**src/rtl/vibrometer_pkg.sv**
```systemverilog
// Shared encodings for the synthetic fringe source: controller states, quadrature phases,
// the phase-to-channel-level table and the log-scale clamp.
package vibrometer_pkg;

  typedef enum logic {
    ST_IDLE = 1'b0,
    ST_MOVE = 1'b1
  } fg_state_e;

  typedef logic [1:0] phase_t;

  localparam phase_t PH_0     = 2'd0;
  localparam phase_t PH_1     = 2'd1;
  localparam phase_t PH_2     = 2'd2;
  localparam phase_t PH_3     = 2'd3;
  localparam phase_t PH_RESET = PH_3;

  localparam logic [4:0] LOG_SCALE_MAX = 5'd15;

  // Returns {b_high, a_high}; one fringe is 0:(H,L) 1:(H,H) 2:(L,H) 3:(L,L) in (a,b) order.
  function automatic logic [1:0] phase_levels(input phase_t ph);
    case (ph)
      PH_0:    return 2'b01;
      PH_1:    return 2'b11;
      PH_2:    return 2'b10;
      default: return 2'b00;
    endcase
  endfunction

endpackage

```
**src/rtl/fringe_phase_sequencer.sv**
```systemverilog
// Quadrature phase register with per-phase dwell counting over accepted output beats.
// Flags the a-falling transitions that move the emitted position by one step.
module fringe_phase_sequencer
  import vibrometer_pkg::*;
#(
  parameter int DWELL_WIDTH = 16
) (
  input  logic                   aclk_i,
  input  logic                   aresetn_i,
  input  logic                   run_i,
  input  logic                   start_i,
  input  logic                   beat_i,
  input  logic                   fwd_i,
  input  logic [DWELL_WIDTH-1:0] dwell_i,
  output phase_t                 phase_o,
  output logic                   advance_o,
  output logic                   pos_inc_o,
  output logic                   pos_dec_o
);

  phase_t                 phase_q, phase_d;
  logic [DWELL_WIDTH-1:0] dwell_cnt_q, dwell_cnt_d;
  logic [DWELL_WIDTH:0]   dwell_eff;
  logic [DWELL_WIDTH:0]   cnt_next;

  always_comb begin
    dwell_eff   = (dwell_i == '0) ? {{DWELL_WIDTH{1'b0}}, 1'b1} : {1'b0, dwell_i};
    cnt_next    = {1'b0, dwell_cnt_q} + {{DWELL_WIDTH{1'b0}}, 1'b1};
    advance_o   = run_i & beat_i & (cnt_next == dwell_eff);
    dwell_cnt_d = dwell_cnt_q;
    phase_d     = phase_q;
    if (start_i) begin
      dwell_cnt_d = '0;
    end else if (advance_o) begin
      dwell_cnt_d = '0;
      phase_d     = fwd_i ? phase_q + 2'd1 : phase_q - 2'd1;
    end else if (run_i & beat_i) begin
      dwell_cnt_d = cnt_next[DWELL_WIDTH-1:0];
    end
    // a falls with b high going forward, with b low going in reverse
    pos_inc_o = advance_o & fwd_i & (phase_q == PH_1);
    pos_dec_o = advance_o & ~fwd_i & (phase_q == PH_0);
  end

  always_ff @(posedge aclk_i or negedge aresetn_i) begin
    if (!aresetn_i) begin
      phase_q     <= PH_RESET;
      dwell_cnt_q <= '0;
    end else begin
      phase_q     <= phase_d;
      dwell_cnt_q <= dwell_cnt_d;
    end
  end

  assign phase_o = phase_q;

endmodule

```
**src/rtl/axis_fringe_generator.sv**
```systemverilog
// Synthetic interferometer fringe source: walks its emitted position toward an AXIS target in
// whole steps of 2^log_scale, emitting {signal_b, signal_a} quadrature samples on an AXIS master.
module axis_fringe_generator
  import vibrometer_pkg::*;
#(
  parameter int S_AXIS_TDATA_WIDTH = 16,
  parameter int M_AXIS_TDATA_WIDTH = 32,
  parameter int DWELL_WIDTH        = 16
) (
  input  logic                            aclk,
  input  logic                            aresetn,
  input  logic [M_AXIS_TDATA_WIDTH/2-1:0] FG_high_level,
  input  logic [M_AXIS_TDATA_WIDTH/2-1:0] FG_low_level,
  input  logic [4:0]                      FG_log_scale,
  input  logic [DWELL_WIDTH-1:0]          FG_dwell,
  output logic [S_AXIS_TDATA_WIDTH-1:0]   FG_position,
  output logic                            FG_busy,
  input  logic                            S_AXIS_tvalid,
  input  logic [S_AXIS_TDATA_WIDTH-1:0]   S_AXIS_tdata,
  output logic                            S_AXIS_tready,
  input  logic                            M_AXIS_tready,
  output logic                            M_AXIS_tvalid,
  output logic [M_AXIS_TDATA_WIDTH-1:0]   M_AXIS_tdata
);

  localparam int S = S_AXIS_TDATA_WIDTH;

  fg_state_e   state_q, state_d;
  logic [S-1:0] target_q, target_d;
  logic [S-1:0] position_q, position_d;
  logic         tvalid_q;

  logic [3:0]   log_clamped;
  logic [S:0]   step;
  logic         s_hs, m_beat, run, start, fwd;
  logic         advance, pos_inc, pos_dec;
  phase_t       phase;
  logic [1:0]   levels;

  // Distance in S+1 bits so opposite-sign operands never wrap.
  function automatic logic [S:0] abs_diff(input logic [S-1:0] a, input logic [S-1:0] b);
    logic [S:0] d;
    d = {a[S-1], a} - {b[S-1], b};
    return d[S] ? -d : d;
  endfunction

  assign log_clamped   = (FG_log_scale > LOG_SCALE_MAX) ? LOG_SCALE_MAX[3:0] : FG_log_scale[3:0];
  assign step          = {{S{1'b0}}, 1'b1} << log_clamped;
  assign S_AXIS_tready = (state_q == ST_IDLE);
  assign s_hs          = S_AXIS_tvalid & S_AXIS_tready;
  assign M_AXIS_tvalid = tvalid_q;
  assign m_beat        = M_AXIS_tvalid & M_AXIS_tready;
  assign run           = (state_q == ST_MOVE);
  assign fwd           = ($signed(target_q) >= $signed(position_q));

  fringe_phase_sequencer #(
    .DWELL_WIDTH(DWELL_WIDTH)
  ) u_seq (
    .aclk_i    (aclk),
    .aresetn_i (aresetn),
    .run_i     (run),
    .start_i   (start),
    .beat_i    (m_beat),
    .fwd_i     (fwd),
    .dwell_i   (FG_dwell),
    .phase_o   (phase),
    .advance_o (advance),
    .pos_inc_o (pos_inc),
    .pos_dec_o (pos_dec)
  );

  always_comb begin
    state_d    = state_q;
    target_d   = target_q;
    position_d = position_q;
    start      = 1'b0;
    case (state_q)
      ST_IDLE: begin
        if (s_hs) begin
          target_d = S_AXIS_tdata;
          if (abs_diff(S_AXIS_tdata, position_q) >= step) begin
            state_d = ST_MOVE;
            start   = 1'b1;
          end
        end
      end
      ST_MOVE: begin
        if (advance && (pos_inc || pos_dec)) begin
          position_d = pos_inc ? position_q + step[S-1:0] : position_q - step[S-1:0];
          if (abs_diff(target_q, position_d) < step) begin
            state_d = ST_IDLE;
          end
        end
      end
      default: state_d = ST_IDLE;
    endcase
  end

  always_ff @(posedge aclk or negedge aresetn) begin
    if (!aresetn) begin
      state_q    <= ST_IDLE;
      target_q   <= '0;
      position_q <= '0;
      tvalid_q   <= 1'b0;
    end else begin
      state_q    <= state_d;
      target_q   <= target_d;
      position_q <= position_d;
      tvalid_q   <= 1'b1;
    end
  end

  assign levels       = phase_levels(phase);
  assign M_AXIS_tdata = {levels[1] ? FG_high_level : FG_low_level,
                         levels[0] ? FG_high_level : FG_low_level};
  assign FG_position  = position_q;
  assign FG_busy      = run;

endmodule
```
**config.mk**
```make
export PLATFORM = asap7
export DESIGN_NAME = axis_fringe_generator
export DESIGN_NICKNAME = d
export VERILOG_FILES = /design/src/rtl/vibrometer_pkg.sv /design/src/rtl/fringe_phase_sequencer.sv /design/src/rtl/axis_fringe_generator.sv
export SDC_FILE = /design/constraint.sdc
export NUM_CORES = 1
export LEC_CHECK = 0
export ABC_AREA = 1
export BUFFER_PORTS_ARGS = -buffer_cell BUFx2_ASAP7_75t_R
export CAP_MARGIN = 20
export CORE_MARGIN = 1
export CORE_UTILIZATION = 61
export CORNER = BC
export DETAILED_ROUTE_END_ITERATION = 6
export PLACE_DENSITY = 0.84
export SYNTH_ARGS = -nofsm -noshare
export SYNTH_HDL_FRONTEND = slang
export SYNTH_SLANG_ARGS = --single-unit
```
**constraint.sdc**
```tcl
# times in ps, capacitances in fF
create_clock -name aclk -period 1120 [get_ports aclk]
set_clock_uncertainty 15 [all_clocks]
set_input_delay 224 -clock aclk [delete_from_list [all_inputs] [get_ports aclk]]
set_output_delay 224 -clock aclk [all_outputs]
set_load 1 [all_outputs]
```
==> run summary, run 1 <==
========================================================================================
Power Internal                                                                0.000330 W
Resized cells post-CTS                                                                 0
Net Sw Frac                                                                        0.548
Antenna cells                                                                          0
Share of the clock period used by the worst path                                   0.861
Clock root buffer                                                                  BUFx4
Worst Setup End Kind                                                           flip-flop
Post-Syn Instances                                                                  1319
Vias in the first global route                                                     10600
Reg2reg start                                                               u_seq.dwell_cnt_q[0]
Worst R2R Path Depth                                                                  47
Reg2reg setup slack                                                               205 ps
Max-slew violation total from the final report                                         0
Core Rows                                                                             57
Number of nets in the layout                                                        1541
Cell area after synthesis                                                        148 um2
Number of buffers created by CTS                                                       5
Number of warnings issued by yosys                                                     1
Top post-synthesis cells by area                                            DFFASRHQNx1 (13%), NOR2x1 (10%), OAI21x1 (9.1%), NAND2x1 (9.0%), XOR2x2 (8.7%)
Post-cts hold buffer count                                                             0
Cell total after placement                                                          1566
Final Total Pwr                                                               0.000730 W
DR DRC count                                                                           0
Setup CP Type                                                                     in2reg
Launch instance of the worst min-delay path                                 u_seq.dwell_cnt_q[15]
Post-detailed-route via-to-cell ratio                                               7.30
Dpl hpwl                                                                         2790 um
Post-layout minimum cycle time                                                    965 ps
Total routing resource utilization after global routing                            0.131
Part of the power in registers                                                     0.144
Final core utilization                                                             0.671
Power dissipated by switching net loads                                       0.000400 W
Die width                                                                        17.6 um
First-pass GRT wire length                                                       5230 um
Number of H-tree branching levels                                                      2
Vertical extent of the die                                                       17.6 um
Buffers inserted during post-CTS setup optimization                                    0
Part of the total power dissipated in the clock network                            0.060
Dominant register cell in the synthesized netlist                            DFFASRHQNx1
Layout Area Growth over Synthesis                                                  8.28%
Number of search-and-repair iterations in the first detailed-routing pass              3
Number of buffers on the longest clock path                                            2
Average detailed-routed wire length per instance                                 2.08 um
Synth async-reset ratio                                                             1.00
Largest net degree at the start of global routing                                     53
Placeable core region                                                            239 um2
Max VDD drop                                                                     1900 uV
Final Instance Count excl. Fillers                                                  1574
Master of the slowest instance on the critical path                                 FAx1
Max Fanout on Critical Path                                                           15
Setup repair after global routing missed its margin                                   no
Combinational share of power                                                       0.795
Clock Pin Slew Worst Setup and Hold Paths                                          23 ps
CTS tree                                                                           built
Hold violation total from the final report                                             0
Num ports                                                                            124
Register bit count reported by yosys                                                  52
Number of clock sinks seen by CTS                                                     52
Number of distinct standard cells referenced by the synthesized netlist               40
Count of vias placed by the detailed router                                        11500
Iteration-0 DRC Markers                                                              294
Worst-skew pair later-pin latency                                                  48 ps
Count of input and output buffers                                                    123
Post-synth top area share                                                          0.133
Setup-violating endpoint count in the final report                                     0
Worst max-slew margin expressed relative to the limit                              0.359
Hold path cells                                                                        2
Tightest Pin Transition                                                           205 ps
Routed WL                                                                        3280 um
Number of max-capacitance violations reported                                          0
Synth area leader                                                            DFFASRHQNx1
Kind of path behind the tightest hold check                                      reg2reg
Total power divided by cell area                                             4560 mW/mm2
# fillers                                                                           1337
Total congestion overflow                                                              0
Largest stage delay on the critical path                                           45 ps
Mean instance size in the synthesized netlist                                  0.112 um2
Sequential cell area fraction in the yosys report                                  0.133
GP Congestion                                                                      0.613
Starting density of the core                                                       0.619
Remaining antenna violation count                                                      0
Area enclosed by the die boundary                                                308 um2
Hold Crit Endpoint                                                          u_seq.dwell_cnt_q[15]
Worst EP required                                                                1139 ps
Post-Route Setup TNS                                                                0 ps
Outcome                                                                     finished clean
Static Leak                                                                      98.7 nW
Top achievable clock speed                                                      1040 MHz
Kind of start point of the critical path                                    primary input
CP Data Arrival Time                                                              983 ps
Fraction of layout cells with a size suffix above 1                                0.275
Terminus of the critical flop-to-flop path                                       FG_busy
========================================================================================
-- synth_stat cells (8+ instances only) --
cell type    count
NAND3x1         50
BUFx2           39
NOR2x1         172
OAI21x1        115
AO21x1          96
XNOR2x2         30
NOR3x1          22
XOR2x2          80
AND2x2          59
OA21x2          30
AO32x1          16
AND5x1          10
INVx1          179
AOI22x1          8
INVx2           17
FAx1             9
NOR2x2          17
AND3x1          11
AOI21x1         95
NAND2x1        152
NAND2x2         19
DFFASRHQNx1     52
-- power groups by stage --
stage / sequential [W] / clock (W) / combinational, W
6_report: 0.000105 / 0.0000441 / 0.000580
5_1_grt: 0.000107 / 0.0000462 / 0.000603
3_5_place_dp: 0.000107 / 0 / 0.000577
3_3_place_gp: 0.000107 / 0 / 0.000571
4_1_cts: 0.000105 / 0.0000443 / 0.000579
2_1_floorplan: 0.0000874 / 0 / 0.000549
-- through the flow --
step | instance area, um2 | worst slack, ps | hold WS [ps]
floorplan | 150 | 171 | 34.8
finish | 160 | 155 | 37.0
CTS | 160 | 160 | 37.0
detailed placement | 159 | 111 | 36.5
global route | 160 | 122 | 38.4
global placement | 159 | 122 | 36.0
-- registers in the layout, summed over array words and instances, names as in the netlist --
name / cells
FG_busy: 1
FG_position: 16
M_AXIS_tvalid: 1
target_q: 16
u_seq.dwell_cnt_q: 16
u_seq.phase_o: 2
-- how the worst max path moves through the flow --
stage	startpoint	endpoint	slack, ps	cells after the start
floorplan	FG_dwell[8]	FG_busy	171	46
finish	M_AXIS_tready	FG_busy	155	46
global route	M_AXIS_tready	FG_busy	122	46
global placement	M_AXIS_tready	FG_busy	122	46
detailed placement	M_AXIS_tready	FG_busy	111	46
CTS	M_AXIS_tready	FG_busy	160	46
-- critical path: cells and delay by family --
family | cells | cell delay [ps]
buf+inv | 6 | 139
xor+xnor | 1 | 25
compound gates | 15 | 211
fa+ha+maj | 5 | 137
simple gates | 19 | 237
-- area by class of cell --
class / instances / area, um2 / area share
multi-input cells: 1027 / 116 / 0.724
flip-flops and latches: 52 / 19.7 / 0.123
repair buffers: 124 / 9.05 / 0.0566
inverters: 196 / 8.82 / 0.0552
well taps: 114 / 3.32 / 0.0208
tie cells: 53 / 2.32 / 0.0145
clock buffers: 7 / 0.816 / 0.00510
clock inverters: 1 / 0.0729 / 0.000456
-- logic make-up after synthesis --
kind of cell,synth area share
XOR/XNOR,0.123
other,0.000296
adder cells (fa/ha/maj),0.0169
AND/OR/NAND/NOR,0.362
flip-flops,0.133
buffers and inverters,0.0821
AO/OA/AOI/OAI,0.282
-- routing by layer --
| metal | track usage | up-vias | wire (um) |
|---|---|---|---|
| M4 | 0.0223 | 127 | 309 |
| M7 | 0 | - | 0 |
| M3 | 0.284 | 676 | 1700 |
| M1 | - | 4488 | - |
| M6 | 0 | 0 | 0 |
| M5 | 0.0319 | 0 | 116 |
| M2 | 0.296 | 6207 | 1150 |
-- cell usage in the layout (no fill, tap or decap), types with 3 or more instances in the layout --
| cell | count |
|---|---|
| INVx1 | 179 |
| NOR2x1 | 172 |
| NAND2x1 | 152 |
| BUFx2 | 124 |
| OAI21x1 | 115 |
| AO21x1 | 96 |
| AOI21x1 | 95 |
| XOR2x2 | 80 |
| AND2x2 | 59 |
| TIEHIx1 | 53 |
| DFFASRHQNx1 | 52 |
| NAND3x1 | 50 |
| XNOR2x2 | 30 |
| OA21x2 | 30 |
| NOR3x1 | 22 |
| NAND2x2 | 19 |
| INVx2 | 17 |
| NOR2x2 | 17 |
| AO32x1 | 16 |
| AND3x1 | 11 |
| AND5x1 | 10 |
| FAx1 | 9 |
| AOI22x1 | 8 |
| MAJx2 | 5 |
| AO221x1 | 5 |
| BUFx4 | 5 |
| OR2x2 | 4 |
| OA22x2 | 4 |
| AND4x1 | 3 |
| OA211x2 | 3 |
| OAI22x1 | 3 |
Power figures use the tool's default switching activity.
==> run 2: changes to the inputs <==
CORE_UTILIZATION = 50   (was 61)
PLACE_DENSITY = 0.71   (was 0.84)
clock period = 930 ps   (was 1120 ps; I/O delays follow)
==> run summary, run 2 (synthesis results as in run 1) <==
========================================================================================
Outcome                                                                     finished clean   unchanged
Worst max-slew margin expressed relative to the limit                              0.386   was 0.359
Vertical extent of the die                                                       19.2 um   was 17.6 um
Dpl hpwl                                                                         2900 um   was 2790 um
Fraction of layout cells with a size suffix above 1                                0.279   was 0.275
Final core utilization                                                             0.553   was 0.671
Number of H-tree branching levels                                                      2   unchanged
CP Data Arrival Time                                                              910 ps   was 983 ps
Clock Pin Slew Worst Setup and Hold Paths                                          23 ps   about the same
Average detailed-routed wire length per instance                                 2.13 um   was 2.08 um
Starting density of the core                                                       0.507   was 0.619
Number of max-capacitance violations reported                                          0   unchanged
Setup CP Type                                                                     in2reg   unchanged
Count of input and output buffers                                                    123   unchanged
Cell area after placement                                                        160 um2   was 159 um2
Final WS setup                                                                   48.2 ps   was 155 ps
Largest net degree at the start of global routing                                     53   unchanged
First-pass GRT wire length                                                       5310 um   was 5230 um
GP Congestion                                                                      0.606   was 0.613
Worst EP required                                                                 958 ps   was 1139 ps
Share of the clock period used by the worst path                                   0.948
Max-slew violation total from the final report                                         0   unchanged
Kind of start point of the critical path                                    primary input   unchanged
Post-detailed-route via-to-cell ratio                                               7.20   was 7.30
# fillers                                                                           1667   was 1337
Setup slack at placement                                                         5.95 ps   was 111 ps
Worst-skew pair later-pin latency                                                  48 ps   about the same
Number of search-and-repair iterations in the first detailed-routing pass              4   was 3
Buffers inserted during post-CTS setup optimization                                    0   unchanged
Top achievable clock speed                                                      1130 MHz
Resized cells post-CTS                                                                 0   unchanged
Setup repair after global routing missed its margin                                   no   unchanged
Cell total after placement                                                          1587   was 1566
Most frequent cells in the layout                                           INVx1 (179), NOR2x1 (172), NAND2x1 (152)   unchanged
Vias in the first global route                                                     10500   was 10600
Count of vias placed by the detailed router                                        11500   about the same
Core Rows                                                                             63   was 57
Cell with the most instances on the worst path                                    NOR2x1
Post-Route Setup TNS                                                                0 ps   unchanged
Post-cts hold buffer count                                                             0   unchanged
Max Fanout on Critical Path                                                           14   was 15
Num ports                                                                            124   unchanged
Total power divided by cell area                                             5430 mW/mm2   was 4560 mW/mm2
Largest stage delay on the critical path                                           46 ps   was 45 ps
Tightest Pin Transition                                                           196 ps   was 205 ps
Clock root buffer                                                                  BUFx4   unchanged
Master of the slowest instance on the critical path                                 FAx1   unchanged
Number of buffers created by CTS                                                       5   unchanged
Static Leak                                                                      99.5 nW   was 98.7 nW
Layout Area Growth over Synthesis                                                  9.01%   was 8.28%
DR DRC count                                                                           0   unchanged
Post-layout minimum cycle time                                                    882 ps
Placeable core region                                                            291 um2   was 239 um2
Antenna cells                                                                          0   unchanged
Max VDD drop                                                                     2270 uV   was 1900 uV
Leading cell type in the layout, fill and taps excluded                            INVx1   unchanged
Worst Setup End Kind                                                           flip-flop   unchanged
Routed WL                                                                        3390 um   was 3280 um
Number of buffers on the longest clock path                                            2   unchanged
Number of nets in the layout                                                        1550   was 1541
Die width                                                                        19.2 um   was 17.6 um
Post-route design area                                                           161 um2   was 160 um2
Remaining antenna violation count                                                      0   unchanged
Setup-violating endpoint count in the final report                                     0   unchanged
Area enclosed by the die boundary                                                368 um2   was 308 um2
Number of clock sinks seen by CTS                                                     52   unchanged
Final Instance Count excl. Fillers                                                  1595   was 1574
CTS tree                                                                           built   unchanged
Total routing resource utilization after global routing                            0.113   was 0.131
Kind of path behind the tightest hold check                                      reg2reg   unchanged
Hold violation total from the final report                                             0   unchanged
Iteration-0 DRC Markers                                                              216   was 294
Total congestion overflow                                                              0   unchanged
========================================================================================
-- run 2: cell types whose count changed in the layout (fill, tap and decap cells not counted) --
| cell | delta |
|---|---|
| BUFx3 | +8 |
| BUFx12 | -1 |
| BUFx6f | +1 |
| INVx3 | -1 |
| INVx4 | +1 |
| INVx5 | +1 |
-- run 2: stage by stage --
step                      hold WS, ps  total power (W)
after floorplan                  34.8         0.000766
after global placement           35.9         0.000823
after detailed placement         36.4         0.000827
after CTS                        37.1         0.000876
after global routing             38.1         0.000911
final                            36.9         0.000875
-- run 2: final timing paths --
path	startpoint	end	slack (ps)	cells past startpoint
min in group asynchronous	aresetn	u_seq.dwell_cnt_q[5]	151	1
worst min register to register	u_seq.dwell_cnt_q[15]	u_seq.dwell_cnt_q[15]	37	2
worst min-delay path	u_seq.dwell_cnt_q[15]	u_seq.dwell_cnt_q[15]	37	2
worst max-delay path	FG_dwell[13]	FG_busy	48	45
max in group asynchronous	aresetn	u_seq.phase_o[1]	675	1
worst max register to register	u_seq.dwell_cnt_q[0]	FG_busy	57	46
-- run 2: power breakdown --
group,leakage (nW),switching (W),internal [W]
Sequential,5.64,0.0000397,0.0000872
Combinational,93.3,0.000411,0.000289
Clock,0.571,0.0000311,0.0000161
-- run 2: final cells by class --
class	instances	area [um2]	share of cell area
Tap cell	126	3.67	0.0228
Inverter	196	8.82	0.0548
Tie cell	53	2.32	0.0144
Multi-Input combinational cell	1027	116	0.719
Sequential cell	52	19.7	0.122
Timing Repair Buffer	133	9.90	0.0615
Clock buffer	6	0.583	0.00362
Clock inverter	2	0.190	0.00118
-- run 2: worst max-delay path, delay by kind of cell --
kind	cells	cell delay, ps
adders and majority gates	4	125
buffers and inverters	5	85
AOI/OAI and AO/OA	14	202
xor gates and xnor gates	2	50
and+or+nand+nor	20	251
-- run 2: per-layer routing --
| layer | part of all wire | routed length (um) | up-vias | track usage |
|---|---|---|---|---|
| M2 | 0.38 | 1290 | 6266 | 0.262 |
| M7 | 0 | 0 | - | 0 |
| M6 | 0 | 0 | 0 | 0 |
| M5 | 0.035 | 120 | 0 | 0.0287 |
| M4 | 0.076 | 258 | 125 | 0.0179 |
| M1 | - | - | 4507 | - |
| M3 | 0.51 | 1730 | 579 | 0.239 |
==> run 3: changes to the inputs <==
SYNTH_HIERARCHICAL = 1   (was not set)
SYNTH_MINIMUM_KEEP_SIZE = 0   (was not set)
==> run summary, run 3 <==
============================================================================================
Outcome                                                                         finished clean   unchanged
Combinational share of power                                                           0.795   was 0.801
Synth area leader                                                                DFFASRHQNx1   unchanged
GP Congestion                                                                          0.613   was 0.606
Part of the power in registers                                                         0.146   was 0.145
Adder-cell area share of the yosys netlist                                            0.0189   was 0.0169
Setup slack at placement                                                            -22.1 ps   was 5.95 ps
Leading cell type in the layout, fill and taps excluded                               NOR2x1   was INVx1
Static Leak                                                                           107 nW   was 99.5 nW
Largest net degree at the start of global routing                                         53   unchanged
Remaining antenna violation count                                                          0   unchanged
Tightest Pin Transition                                                               203 ps   was 196 ps
Sequential cell area fraction in the yosys report                                      0.132   was 0.133
Worst Setup End Kind                                                               flip-flop   unchanged
Total congestion overflow                                                                  0   unchanged
Largest stage delay on the critical path                                               35 ps   was 46 ps
Mean instance size in the synthesized netlist                                      0.110 um2   was 0.112 um2
Final Total Pwr                                                                   0.000844 W   was 0.000875 W
Buffers inserted during post-CTS setup optimization                                        0   unchanged
Post-synth top area share                                                              0.132   was 0.133
Post-cts hold buffer count                                                                 0   unchanged
Part of the total power dissipated in the clock network                                0.059   was 0.054
Num ports                                                                                124   unchanged
Register bit count reported by yosys                                                      52   unchanged
Master of the slowest instance on the critical path                                     FAx1   unchanged
Hold path cells                                                                            3   was 2
Worst EP required                                                                     960 ps   was 958 ps
Hold violation total from the final report                                                 0   unchanged
Worst max-slew margin expressed relative to the limit                                  0.366   was 0.386
Most used standard cells in the synthesized netlist                             NOR2x1 (206), NAND2x1 (192), INVx1 (183)   was INVx1 (179), NOR2x1 (172), NAND2x1 (152)
CTS tree                                                                               built   unchanged
Number of distinct standard cells referenced by the synthesized netlist                   43   was 40
Worst-skew pair later-pin latency                                                      50 ps   was 48 ps
Die width                                                                            19.3 um   was 19.2 um
Number of nets in the layout                                                            1661   was 1550
Area enclosed by the die boundary                                                    372 um2   was 368 um2
Post-Syn Instances                                                                      1357   was 1319
Cell total after placement                                                              1697   was 1587
Power Internal                                                                    0.000393 W   about the same
Clock root buffer                                                                      BUFx4   unchanged
Basic-gate share of the synthesized area counting and, or, nand and nor cells          0.393   was 0.362
Power dissipated by switching net loads                                           0.000450 W   was 0.000482 W
Resized cells post-CTS                                                                     0   unchanged
Setup CP Type                                                                         in2reg   unchanged
Final hold slack                                                                     41.5 ps   was 36.9 ps
Setup-violating endpoint count in the final report                                         0   unchanged
Reg2reg start                                                                   u_seq/dwell_cnt_q[0]   was u_seq.dwell_cnt_q[0]
Number of clock sinks seen by CTS                                                         52   unchanged
Net Sw Frac                                                                            0.534   was 0.551
Count of input and output buffers                                                        123   unchanged
Most instantiated library cell after synthesis                                        NOR2x1   was INVx1
Main combinational cell family by area after synthesis                          simple AND/OR/NAND/NOR gates   unchanged
Placeable core region                                                                293 um2   was 291 um2
Total routing resource utilization after global routing                                0.110   was 0.113
Count of vias placed by the detailed router                                            11800   was 11500
Kind of path behind the tightest hold check                                          reg2reg   unchanged
Antenna cells                                                                              0   unchanged
Most frequent cells in the layout                                               NOR2x1 (198), NAND2x1 (191), INVx1 (181)   was INVx1 (179), NOR2x1 (172), NAND2x1 (152)
Average detailed-routed wire length per instance                                     1.99 um   was 2.13 um
Core Rows                                                                                 63   unchanged
# fillers                                                                               1660   was 1667
Max Fanout on Critical Path                                                                4   was 14
Dominant register cell in the synthesized netlist                                DFFASRHQNx1   unchanged
Terminus of the critical flop-to-flop path                                           FG_busy   unchanged
Number of warnings issued by yosys                                                        33   was 1
Post-Route Setup TNS                                                                    0 ps   unchanged
Number of search-and-repair iterations in the first detailed-routing pass                  4   unchanged
Number of buffers created by CTS                                                           5   unchanged
Dpl hpwl                                                                             2960 um   was 2900 um
Max VDD drop                                                                         1970 uV   was 2270 uV
Kind of start point of the critical path                                        primary input   unchanged
Worst R2R Path Depth                                                                      48   was 46
Total power divided by cell area                                                 4990 mW/mm2   was 5430 mW/mm2
Launch instance of the worst min-delay path                                     u_seq/dwell_cnt_q[13]   was u_seq.dwell_cnt_q[15]
Post-detailed-route via-to-cell ratio                                                   6.91   was 7.20
Final WS setup                                                                       26.6 ps   was 48.2 ps
First-pass GRT wire length                                                           5290 um   was 5310 um
Routed WL                                                                            3400 um   was 3390 um
Iteration-0 DRC Markers                                                                  162   was 216
Vias in the first global route                                                         10600   was 10500
Number of H-tree branching levels                                                          2   unchanged
Setup repair after global routing missed its margin                                       no   unchanged
Fraction of layout cells with a size suffix above 1                                    0.292   was 0.279
Share of the clock period used by the worst path                                       0.971   was 0.948
Starting density of the core                                                           0.510   was 0.507
Layout Area Growth over Synthesis                                                      13.1%   was 9.01%
Cell area after synthesis                                                            149 um2   was 148 um2
Xor/xnor cell area share of the yosys netlist                                         0.0924   was 0.123
Max-slew violation total from the final report                                             0   unchanged
Synth async-reset ratio                                                                 1.00   unchanged
Number of buffers on the longest clock path                                                2   unchanged
Final Instance Count excl. Fillers                                                      1705   was 1595
Number of max-capacitance violations reported                                              0   unchanged
Clock Pin Slew Worst Setup and Hold Paths                                              25 ps   was 23 ps
Top post-synthesis cells by area                                                DFFASRHQNx1 (13%), NOR2x1 (12%), NAND2x1 (11%), OAI21x1 (9.4%), AOI21x1 (7.9%)   was DFFASRHQNx1 (13%), NOR2x1 (10%), OAI21x1 (9.1%), NAND2x1 (9.0%), XOR2x2 (8.7%)
Hold Crit Endpoint                                                              u_seq/dwell_cnt_q[13]   was u_seq.dwell_cnt_q[15]
CP Data Arrival Time                                                                  934 ps   was 910 ps
Compound-gate portion of the synthesized area                                          0.276   was 0.282
Top achievable clock speed                                                          1110 MHz   was 1130 MHz
DR DRC count                                                                               0   unchanged
Post-layout minimum cycle time                                                        903 ps   was 882 ps
Reg2reg setup slack                                                                    37 ps   was 57 ps
Vertical extent of the die                                                           19.3 um   was 19.2 um
============================================================================================
run 3: cell types whose count changed in the layout (fill, tap and decap cells not counted), moves of 11 or more:
cell     delta
XOR2x2     -14
AND3x1     +12
NOR2x1     +26
BUFx3      +70
XNOR2x2    -11
NAND2x1    +39
AND2x2     -19
AO32x1     -16
run 3: critical path, delay by kind of cell:
kind | cells | cell delay, ps
XOR/XNOR | 2 | 47
AO/OA/AOI/OAI | 13 | 160
adder cells (fa/ha/maj) | 8 | 190
AND/OR/NAND/NOR | 21 | 253
buffers and inverters | 6 | 86
run 3: cells by family (layout without fill, tap and decap cells):
kind of cell    after synthesis  after routing
simple gates                584            584
fa+ha+maj                    16             16
xor+xnor                     86             86
flops                        52             52
other cells                   2             53
buf+inv                     242            413
compound gates              375            375
run 3: layout make-up:
type,count,area [um2],area share
Inverter,202,9.32,0.0551
Tie cell,53,2.32,0.0137
Multi-Input combinational cell,1061,117,0.693
Tap cell,126,3.67,0.0217
Timing Repair Buffer,203,16.0,0.0948
Sequential cell,52,19.7,0.117
Clock buffer,5,0.510,0.00302
Clock inverter,3,0.306,0.00181
run 3: per-layer routing:
layer / vias up / routed length (um) / part of all wire / GRT usage
M1: 4714 / - / - / -
M2: 6389 / 1330 / 0.39 / 0.269
M3: 631 / 1650 / 0.49 / 0.229
M4: 41 / 378 / 0.11 / 0.0229
M5: 0 / 42 / 0.012 / 0.0130
M6: 0 / 0 / 0 / 0
M7: - / 0 / 0 / 0
run 3: power by group through the flow:
stage,Clock [W],Sequential [W],Combinational [W]
after floorplan,0,0.000112,0.000584
after global placement,0,0.000125,0.000665
after detailed placement,0,0.000125,0.000670
after CTS,0.0000502,0.000123,0.000671
after global routing,0.0000525,0.000125,0.000698
final,0.0000497,0.000124,0.000670
run 3: metrics by stage:
step,utilization,instance area [um2]
finish,0.577,169
global route,0.577,169
CTS,0.577,169
detailed placement,0.574,168
global placement,0.574,168
floorplan,-,152
run 3: worst max-delay path by stage:
stage | start | endpoint | slack (ps) | depth (start not counted)
after global routing | FG_dwell[6] | FG_busy | 0.7 | 50
after global placement | FG_dwell[6] | FG_busy | -17 | 50
after detailed placement | FG_dwell[6] | FG_busy | -22 | 50
after floorplan | FG_dwell[14] | FG_busy | -80 | 49
after CTS | FG_dwell[6] | FG_busy | 27 | 50
final | FG_dwell[6] | FG_busy | 27 | 50
